$ cat src/rtl/control_sequencer_pkg.sv
// Shared opcode/microstep encodings and the strobe bundle for the 8-bit bus CPU sequencer.
package control_sequencer_pkg;

  localparam int DATA_W = 8;

  typedef enum logic [3:0] {
    OP_NOP = 4'h0,
    OP_LDA = 4'h1,
    OP_ADD = 4'h2,
    OP_SUB = 4'h3,
    OP_STA = 4'h4,
    OP_LDI = 4'h5,
    OP_JMP = 4'h6,
    OP_JC  = 4'h7,
    OP_JZ  = 4'h8,
    OP_OUT = 4'hE,
    OP_HLT = 4'hF
  } opcode_e;

  typedef enum logic [2:0] {T0, T1, T2, T3, T4, T5} step_e;

  typedef struct packed {
    logic pc_out_en;
    logic pc_inc;
    logic pc_load;
    logic mar_load;
    logic ram_out_en;
    logic ram_write;
    logic ir_load;
    logic ir_out_en;
    logic rega_enable;
    logic rega_write_enable;
    logic regb_write_enable;
    logic alu_enable;
    logic sub_enable;
    logic out_load;
  } strobes_t;

  function automatic logic is_alu_op(input logic [3:0] op);
    return (op == OP_ADD) || (op == OP_SUB);
  endfunction

endpackage

$ cat src/rtl/control_sequencer_if.sv
// Sequencer <-> datapath connection: instruction/status inputs and every bus strobe.
interface control_sequencer_if
  import control_sequencer_pkg::*;
#(
  parameter int WIDTH = DATA_W
) ();

  logic             step_en;
  logic [3:0]       opcode;
  logic             carry_in;
  logic [WIDTH-1:0] bus_in;

  logic pc_out_en, pc_inc, pc_load;
  logic mar_load, ram_out_en, ram_write;
  logic ir_load, ir_out_en;
  logic rega_enable, rega_write_enable, regb_write_enable, alu_enable, sub_enable;
  logic out_load;

  logic [2:0] step;
  logic       flag_c, flag_z, halted;

  modport master (
    input  step_en, opcode, carry_in, bus_in,
    output pc_out_en, pc_inc, pc_load, mar_load, ram_out_en, ram_write,
           ir_load, ir_out_en, rega_enable, rega_write_enable, regb_write_enable,
           alu_enable, sub_enable, out_load, step, flag_c, flag_z, halted
  );

  modport slave (
    output step_en, opcode, carry_in, bus_in,
    input  pc_out_en, pc_inc, pc_load, mar_load, ram_out_en, ram_write,
           ir_load, ir_out_en, rega_enable, rega_write_enable, regb_write_enable,
           alu_enable, sub_enable, out_load, step, flag_c, flag_z, halted
  );

endinterface

$ cat src/rtl/control_sequencer_flag_reg.sv
// Carry/zero flag storage: loads on i_load, cleared by synchronous reset.
module control_sequencer_flag_reg (
  input  logic clk,
  input  logic rst,
  input  logic i_load,
  input  logic i_c,
  input  logic i_z,
  output logic o_c,
  output logic o_z
);

  logic r_c, r_z;

  // NOTE: state uses non-blocking assignments so every flop samples pre-edge values.
  always_ff @(posedge clk) begin
    if (rst) begin
      r_c <= 1'b0;
      r_z <= 1'b0;
    end else if (i_load) begin
      r_c <= i_c;
      r_z <= i_z;
    end
  end

  assign o_c = r_c;
  assign o_z = r_z;

endmodule

$ cat src/rtl/control_sequencer.sv
// Microcode sequencer: fetch T0-T1, opcode-specific execute T2-T5, sticky HALT, ALU flag latch.
module control_sequencer
  import control_sequencer_pkg::*;
(
  input logic               clk,
  input logic               rst,
  control_sequencer_if.master bus
);

  step_e    r_step;
  logic     r_halted;
  strobes_t w_dec, w_strb;
  logic     w_run, w_flag_load, w_flag_c, w_flag_z;

  assign w_run       = bus.step_en && !r_halted;
  assign w_flag_load = w_run && (r_step == T5) && is_alu_op(bus.opcode);

  control_sequencer_flag_reg u_flag_reg (
    .clk    (clk),
    .rst    (rst),
    .i_load (w_flag_load),
    .i_c    (bus.carry_in),
    .i_z    (bus.bus_in == '0),
    .o_c    (w_flag_c),
    .o_z    (w_flag_z)
  );

  // HLT parks at T2 with r_halted set; only rst leaves it.
  always_ff @(posedge clk) begin
    if (rst) begin
      r_step   <= T0;
      r_halted <= 1'b0;
    end else begin
      case (r_step)
        T0: if (w_run) r_step <= T1;
        T1: if (w_run) r_step <= T2;
        T2: if (w_run) begin
          case (bus.opcode)
            OP_LDA, OP_ADD, OP_SUB, OP_STA: r_step   <= T3;
            OP_HLT:                         r_halted <= 1'b1;
            default:                        r_step   <= T0;
          endcase
        end
        T3: if (w_run) r_step <= is_alu_op(bus.opcode) ? T4 : T0;
        T4: if (w_run) r_step <= T5;
        T5: if (w_run) r_step <= T0;
        default: r_step <= T0;
      endcase
    end
  end

  always_comb begin
    // NOTE: the all-zero default keeps this decode free of inferred latches.
    w_dec = '0;
    case (r_step)
      T0: begin
        w_dec.pc_out_en = 1'b1;
        w_dec.mar_load  = 1'b1;
      end
      T1: begin
        w_dec.ram_out_en = 1'b1;
        w_dec.ir_load    = 1'b1;
        w_dec.pc_inc     = 1'b1;
      end
      T2: begin
        case (bus.opcode)
          OP_LDA, OP_ADD, OP_SUB, OP_STA: begin
            w_dec.ir_out_en = 1'b1;
            w_dec.mar_load  = 1'b1;
          end
          OP_LDI: begin
            w_dec.ir_out_en         = 1'b1;
            w_dec.rega_write_enable = 1'b1;
          end
          OP_JMP, OP_JC, OP_JZ: begin
            w_dec.ir_out_en = (bus.opcode == OP_JMP) ||
                              (bus.opcode == OP_JC && w_flag_c) ||
                              (bus.opcode == OP_JZ && w_flag_z);
            w_dec.pc_load   = w_dec.ir_out_en;
          end
          OP_OUT: begin
            w_dec.rega_enable = 1'b1;
            w_dec.out_load    = 1'b1;
          end
          default: ;
        endcase
      end
      T3: begin
        case (bus.opcode)
          OP_LDA: begin
            w_dec.ram_out_en        = 1'b1;
            w_dec.rega_write_enable = 1'b1;
          end
          OP_ADD, OP_SUB: begin
            w_dec.ram_out_en        = 1'b1;
            w_dec.regb_write_enable = 1'b1;
          end
          OP_STA: begin
            w_dec.rega_enable = 1'b1;
            w_dec.ram_write   = 1'b1;
          end
          default: ;
        endcase
      end
      // T4 only lets the ALU result register settle after reg_b loads.
      T4: w_dec.sub_enable = (bus.opcode == OP_SUB);
      T5: begin
        w_dec.alu_enable        = is_alu_op(bus.opcode);
        w_dec.rega_write_enable = is_alu_op(bus.opcode);
        w_dec.sub_enable        = (bus.opcode == OP_SUB);
      end
      default: ;
    endcase
    w_strb = (rst || !w_run) ? '0 : w_dec;
  end

  assign bus.pc_out_en         = w_strb.pc_out_en;
  assign bus.pc_inc            = w_strb.pc_inc;
  assign bus.pc_load           = w_strb.pc_load;
  assign bus.mar_load          = w_strb.mar_load;
  assign bus.ram_out_en        = w_strb.ram_out_en;
  assign bus.ram_write         = w_strb.ram_write;
  assign bus.ir_load           = w_strb.ir_load;
  assign bus.ir_out_en         = w_strb.ir_out_en;
  assign bus.rega_enable       = w_strb.rega_enable;
  assign bus.rega_write_enable = w_strb.rega_write_enable;
  assign bus.regb_write_enable = w_strb.regb_write_enable;
  assign bus.alu_enable        = w_strb.alu_enable;
  assign bus.sub_enable        = w_strb.sub_enable;
  assign bus.out_load          = w_strb.out_load;
  assign bus.step              = r_step;
  assign bus.flag_c            = w_flag_c;
  assign bus.flag_z            = w_flag_z;
  assign bus.halted            = r_halted;

endmodule

$ cat src/flat_wrapper.sv
// flat-port wrapper written by rule: the top's interface ports become plain ports
module control_sequencer_flat import control_sequencer_pkg::*;
  (clk, rst, bus_step_en, bus_opcode, bus_carry_in, bus_bus_in, bus_pc_out_en, bus_pc_inc, bus_pc_load, bus_mar_load, bus_ram_out_en, bus_ram_write, bus_ir_load, bus_ir_out_en, bus_rega_enable, bus_rega_write_enable, bus_regb_write_enable, bus_alu_enable, bus_sub_enable, bus_out_load, bus_step, bus_flag_c, bus_flag_z, bus_halted);
  control_sequencer_if #(.WIDTH(8)) bus_i ();
  input logic clk;
  input logic rst;
  input wire logic [$bits(bus_i.step_en)-1:0] bus_step_en;
  input wire logic [$bits(bus_i.opcode)-1:0] bus_opcode;
  input wire logic [$bits(bus_i.carry_in)-1:0] bus_carry_in;
  input wire logic [$bits(bus_i.bus_in)-1:0] bus_bus_in;
  output wire logic [$bits(bus_i.pc_out_en)-1:0] bus_pc_out_en;
  output wire logic [$bits(bus_i.pc_inc)-1:0] bus_pc_inc;
  output wire logic [$bits(bus_i.pc_load)-1:0] bus_pc_load;
  output wire logic [$bits(bus_i.mar_load)-1:0] bus_mar_load;
  output wire logic [$bits(bus_i.ram_out_en)-1:0] bus_ram_out_en;
  output wire logic [$bits(bus_i.ram_write)-1:0] bus_ram_write;
  output wire logic [$bits(bus_i.ir_load)-1:0] bus_ir_load;
  output wire logic [$bits(bus_i.ir_out_en)-1:0] bus_ir_out_en;
  output wire logic [$bits(bus_i.rega_enable)-1:0] bus_rega_enable;
  output wire logic [$bits(bus_i.rega_write_enable)-1:0] bus_rega_write_enable;
  output wire logic [$bits(bus_i.regb_write_enable)-1:0] bus_regb_write_enable;
  output wire logic [$bits(bus_i.alu_enable)-1:0] bus_alu_enable;
  output wire logic [$bits(bus_i.sub_enable)-1:0] bus_sub_enable;
  output wire logic [$bits(bus_i.out_load)-1:0] bus_out_load;
  output wire logic [$bits(bus_i.step)-1:0] bus_step;
  output wire logic [$bits(bus_i.flag_c)-1:0] bus_flag_c;
  output wire logic [$bits(bus_i.flag_z)-1:0] bus_flag_z;
  output wire logic [$bits(bus_i.halted)-1:0] bus_halted;
  assign bus_i.step_en = bus_step_en;
  assign bus_i.opcode = bus_opcode;
  assign bus_i.carry_in = bus_carry_in;
  assign bus_i.bus_in = bus_bus_in;
  assign bus_pc_out_en = bus_i.pc_out_en;
  assign bus_pc_inc = bus_i.pc_inc;
  assign bus_pc_load = bus_i.pc_load;
  assign bus_mar_load = bus_i.mar_load;
  assign bus_ram_out_en = bus_i.ram_out_en;
  assign bus_ram_write = bus_i.ram_write;
  assign bus_ir_load = bus_i.ir_load;
  assign bus_ir_out_en = bus_i.ir_out_en;
  assign bus_rega_enable = bus_i.rega_enable;
  assign bus_rega_write_enable = bus_i.rega_write_enable;
  assign bus_regb_write_enable = bus_i.regb_write_enable;
  assign bus_alu_enable = bus_i.alu_enable;
  assign bus_sub_enable = bus_i.sub_enable;
  assign bus_out_load = bus_i.out_load;
  assign bus_step = bus_i.step;
  assign bus_flag_c = bus_i.flag_c;
  assign bus_flag_z = bus_i.flag_z;
  assign bus_halted = bus_i.halted;
  control_sequencer u_core (.clk(clk), .rst(rst), .bus(bus_i));
endmodule
$ cat config.mk
export PLATFORM = ihp-sg13g2
export DESIGN_NAME = control_sequencer_flat
export DESIGN_NICKNAME = d
export VERILOG_FILES = /design/src/rtl/control_sequencer_pkg.sv /design/src/rtl/control_sequencer_if.sv /design/src/rtl/control_sequencer_flag_reg.sv /design/src/rtl/control_sequencer.sv /design/src/flat_wrapper.sv
export SDC_FILE = /design/constraint.sdc
export NUM_CORES = 1
export LEC_CHECK = 0
export BUFFER_PORTS_ARGS = -buffer_cell sg13g2_buf_4
export CAP_MARGIN = 0
export CORE_AREA = 18 18 83 86
export CTS_CLUSTER_SIZE = 4
export DETAILED_ROUTE_END_ITERATION = 16
export DIE_AREA = 0 0 101 104
export SETUP_SLACK_MARGIN = 0.02
export SKIP_CTS_REPAIR_TIMING = 1
export SLEW_MARGIN = 15
export SYNTH_ARGS = -nofsm -noshare
export SYNTH_HDL_FRONTEND = slang
export SYNTH_SLANG_ARGS = --single-unit
$ cat constraint.sdc
create_clock -name clk -period 1.1 [get_ports clk]
set_clock_uncertainty 0.15 [all_clocks]
set_input_delay 0.165 -clock clk [delete_from_list [all_inputs] [get_ports clk]]
set_output_delay 0.165 -clock clk [all_outputs]
set_load 0.005 [all_outputs]
==> flow_metrics.tcl <==
set metrics [dict create \
    drtIter0Drc 61 \
    wl_per_cell_um 20.5 \
    critical_path.max_fanout 4 \
    crit_path_top_delay_cell "dfrbpq_2" \
    netlist_instances 95 \
    dieArea_mm2 0.0105 \
    synth_comb_area_leader "simple AND/OR/NAND/NOR gates" \
    finalInstanceArea_mm2 0.00203 \
    regArea_um2 298 \
    worstMarginPinSlew_ns 0.164 \
    htree_levels 1 \
    grt_pass1_vias 859 \
    grt_overflow 0 \
    antenna_found_initial 0 \
    clock_latency_ns 0.14 \
    end_kind "output port" \
    synthSimpleGateAreaFrac 0.459 \
    nFillCells 266 \
    synth_mux_area_frac 0 \
    row_count 17 \
    dpl_cell_area_mm2 0.00185 \
    dieHeight_um 104 \
    power.density_mw_per_mm2 287 \
    ys.flop_type "dfrbpq_1" \
    dp.cells 156 \
    syn_avg_cell_area_um2 12.9 \
    holdCritPathClass "in -> reg" \
    layout.cells.non_filler 163 \
    cts_inserted_buffers 3 \
    worst_hold_path.endpoint "u_core.u_flag_reg.o_c$_SDFFE_PP0P_" \
    io_pins 36 \
    fmax_mhz 789 \
    crit_required_ns 0.78 \
    syn2layout_area_growth_pct 66.3 \
    worstPathArrival_ns 0.95 \
    r2r-end "u_core.u_flag_reg.o_c$_SDFFE_PP0P_" \
    vias 833 \
    multi_input_area_um2 809 \
    drive_gt1_frac 0.393 \
    num-nets-final 181 \
    drt-total-wl_um 3340 \
    ys.warnings.count 1 \
    post-route-period-util 1.15 \
    grt_max_degree 9 \
    cts_root_buffer "buf_2" \
    initial_core_util 0.295 \
    die_x_um 101 \
    worstHoldStart "rst" \
    yosysTopAreaCell "dfrbpq_1" \
    core_area_mm2 0.00413 \
    relSlewSlack 0.935 \
    grt_pass1_wl_um 5520 \
    fin_ws_ns -0.168 \
    ys_seq_area_frac 0.241 \
    netlist_area_mm2 0.00122 \
    drv_cap 0 \
    cts_sinks 6 \
    max_stage_delay_ns 0.19 \
    avgViaCountPerCell 5.11 \
    critPathLaunchType "flip-flop" \
    drtPass1Iterations 4 \
    synth-compound-area-share 0.132 \
    place_congestion 0.566 \
    post_synth_num_cell_types 29 \
    tap_cells 0 \
    vdd_drop_max_mv 2.63 \
    period_minus_slack_ns 1.27 \
    path_cells "nor2b_2 -> nand4_1 -> nor4_1 -> buf_4" \
    io_buffers 35 \
    n_antenna_cell 0 \
    drv_slew 0 \
    ant_nets 0 \
    hold_depth 2 \
    synth.area.top_cells "dfrbpq_1 (24%), a21oi_1 (8.2%), buf_8 (7.7%)" \
    synth_top_area_share 0.241 \
    r2r_slack_ns -0.04 \
    setup_viol 15 \
    remaining_drc_errors 0 \
    rsz0062_at_grt "true" \
    grt_use_total 0.0469 \
    status "finished, violations left" \
    r2r-start "u_core.bus.halted$_SDFFE_PP0P_" \
    p_leak_nw 145 \
    clk_path_buf_depth 2 \
    drv_fanout 0 \
    path_clk_slew_ns 0.03 \
    finalHoldViolCount 0 \
    synth_xor_area_frac 0.0119 \
    tns_ns -1.60 \
    ys_ff_latch 6 \
    r2r_cells 6 \
    cts_tree "built" \
    violations "negative setup slack" \
    crit_type "reg -> out" \
    dp_hpwl_um 2900 \
]
## worst max-delay path, delay by kind of cell (launching register included)
| kind | cells | cell delay (ns) |
|---|---|---|
| AND/OR/NAND/NOR | 3 | 0.49 |
| buffers and inverters | 1 | 0.14 |
| flip-flops | 1 | 0.19 |
## cell type report
cell class                 instances  share of cell area
clock buffer                       3              0.0134
tie                                6              0.0214
timing repair buffer              68               0.409
sequential                         6               0.147
inverter                           4              0.0107
multi-input combinational         76               0.399
## through the flow
stage               power [W]   util  setup WS (ns)  hold slack [ns]
detailed placement   0.000467  0.447        -0.0749            0.164
CTS                  0.000565  0.454         -0.190           0.0234
floorplan            0.000389      -         0.0259            0.121
global placement     0.000464  0.447        -0.0349            0.155
finish               0.000583  0.491         -0.168           0.0348
global route         0.000617  0.491         -0.233           0.0260
## cell usage in the layout, fill, tap and decap left out, drive strengths merged
cell / count
buf: 71
a21oi: 11
nor2: 11
nand2: 9
nand2b: 8
tiehi: 6
dfrbpq: 6
nand3: 5
nor3: 5
nor4: 5
inv: 4
nor2b: 4
o21ai: 4
or2: 3
nand4: 2
and4: 2
or3: 1
nand3b: 1
xor2: 1
and3: 1
a22oi: 1
and2: 1
a221oi: 1
## where the power goes
part	internal (W)	total, W	switching (W)
Clock	0.0000534	0.0000966	0.0000431
Sequential	0.000303	0.000306	0.00000270
Combinational	0.000101	0.000181	0.0000797
Total	0.000458	0.000583	0.000125
## per-layer routing
layer,up-vias,track usage,wire (µm)
Metal1,463,-,-
Metal3,20,0.0687,1290
Metal2,350,0.128,1960
Metal4,0,0,92
Metal5,-,0,0
## worst max path at each step
stage	start	to	cells after the start
6_report	u_core.bus.step[1]$_SDFFE_PP0P_	bus_ram_write	4
5_1_grt	u_core.bus.step[1]$_SDFFE_PP0P_	bus_rega_write_enable	5
4_1_cts	u_core.bus.halted$_SDFFE_PP0P_	bus_ir_load	4
3_5_place_dp	u_core.bus.halted$_SDFFE_PP0P_	u_core.u_flag_reg.o_z$_SDFFE_PP0P_	5
3_3_place_gp	bus_opcode[3]	bus_sub_enable	6
2_1_floorplan	u_core.bus.step[1]$_SDFFE_PP0P_	bus_out_load	5
## cells in the mapped netlist (2+ instances only)
| cell type | number |
|---|---|
| nand2b_1 | 6 |
| nor2b_2 | 2 |
| or2_1 | 3 |
| nor2_1 | 11 |
| dfrbpq_1 | 6 |
| a21oi_1 | 11 |
| nand4_1 | 2 |
| nand2_1 | 9 |
| nor2b_1 | 2 |
| nand3_1 | 5 |
| inv_1 | 4 |
| and4_1 | 2 |
| buf_1 | 3 |
| nor3_1 | 4 |
| o21ai_1 | 4 |
| buf_8 | 4 |
| nand2b_2 | 2 |
| nor4_1 | 4 |
## sequential cells by signal (all words and copies together) (netlist names)
| signal | cells |
|---|---|
| u_core.bus.step | 3 |
| u_core.bus.halted | 1 |
| u_core.u_flag_reg.o_c | 1 |
| u_core.u_flag_reg.o_z | 1 |
## kinds of logic (layout without fill, tap and decap cells)
family                    after synthesis  after routing
and+or+nand+nor                        58             58
AOI/OAI and AO/OA                      17             17
xor gates and xnor gates                1              1
buffers and inverters                  12             75
other                                   1              6
DFF                                     6              6
(Power assumes the default switching activity.)
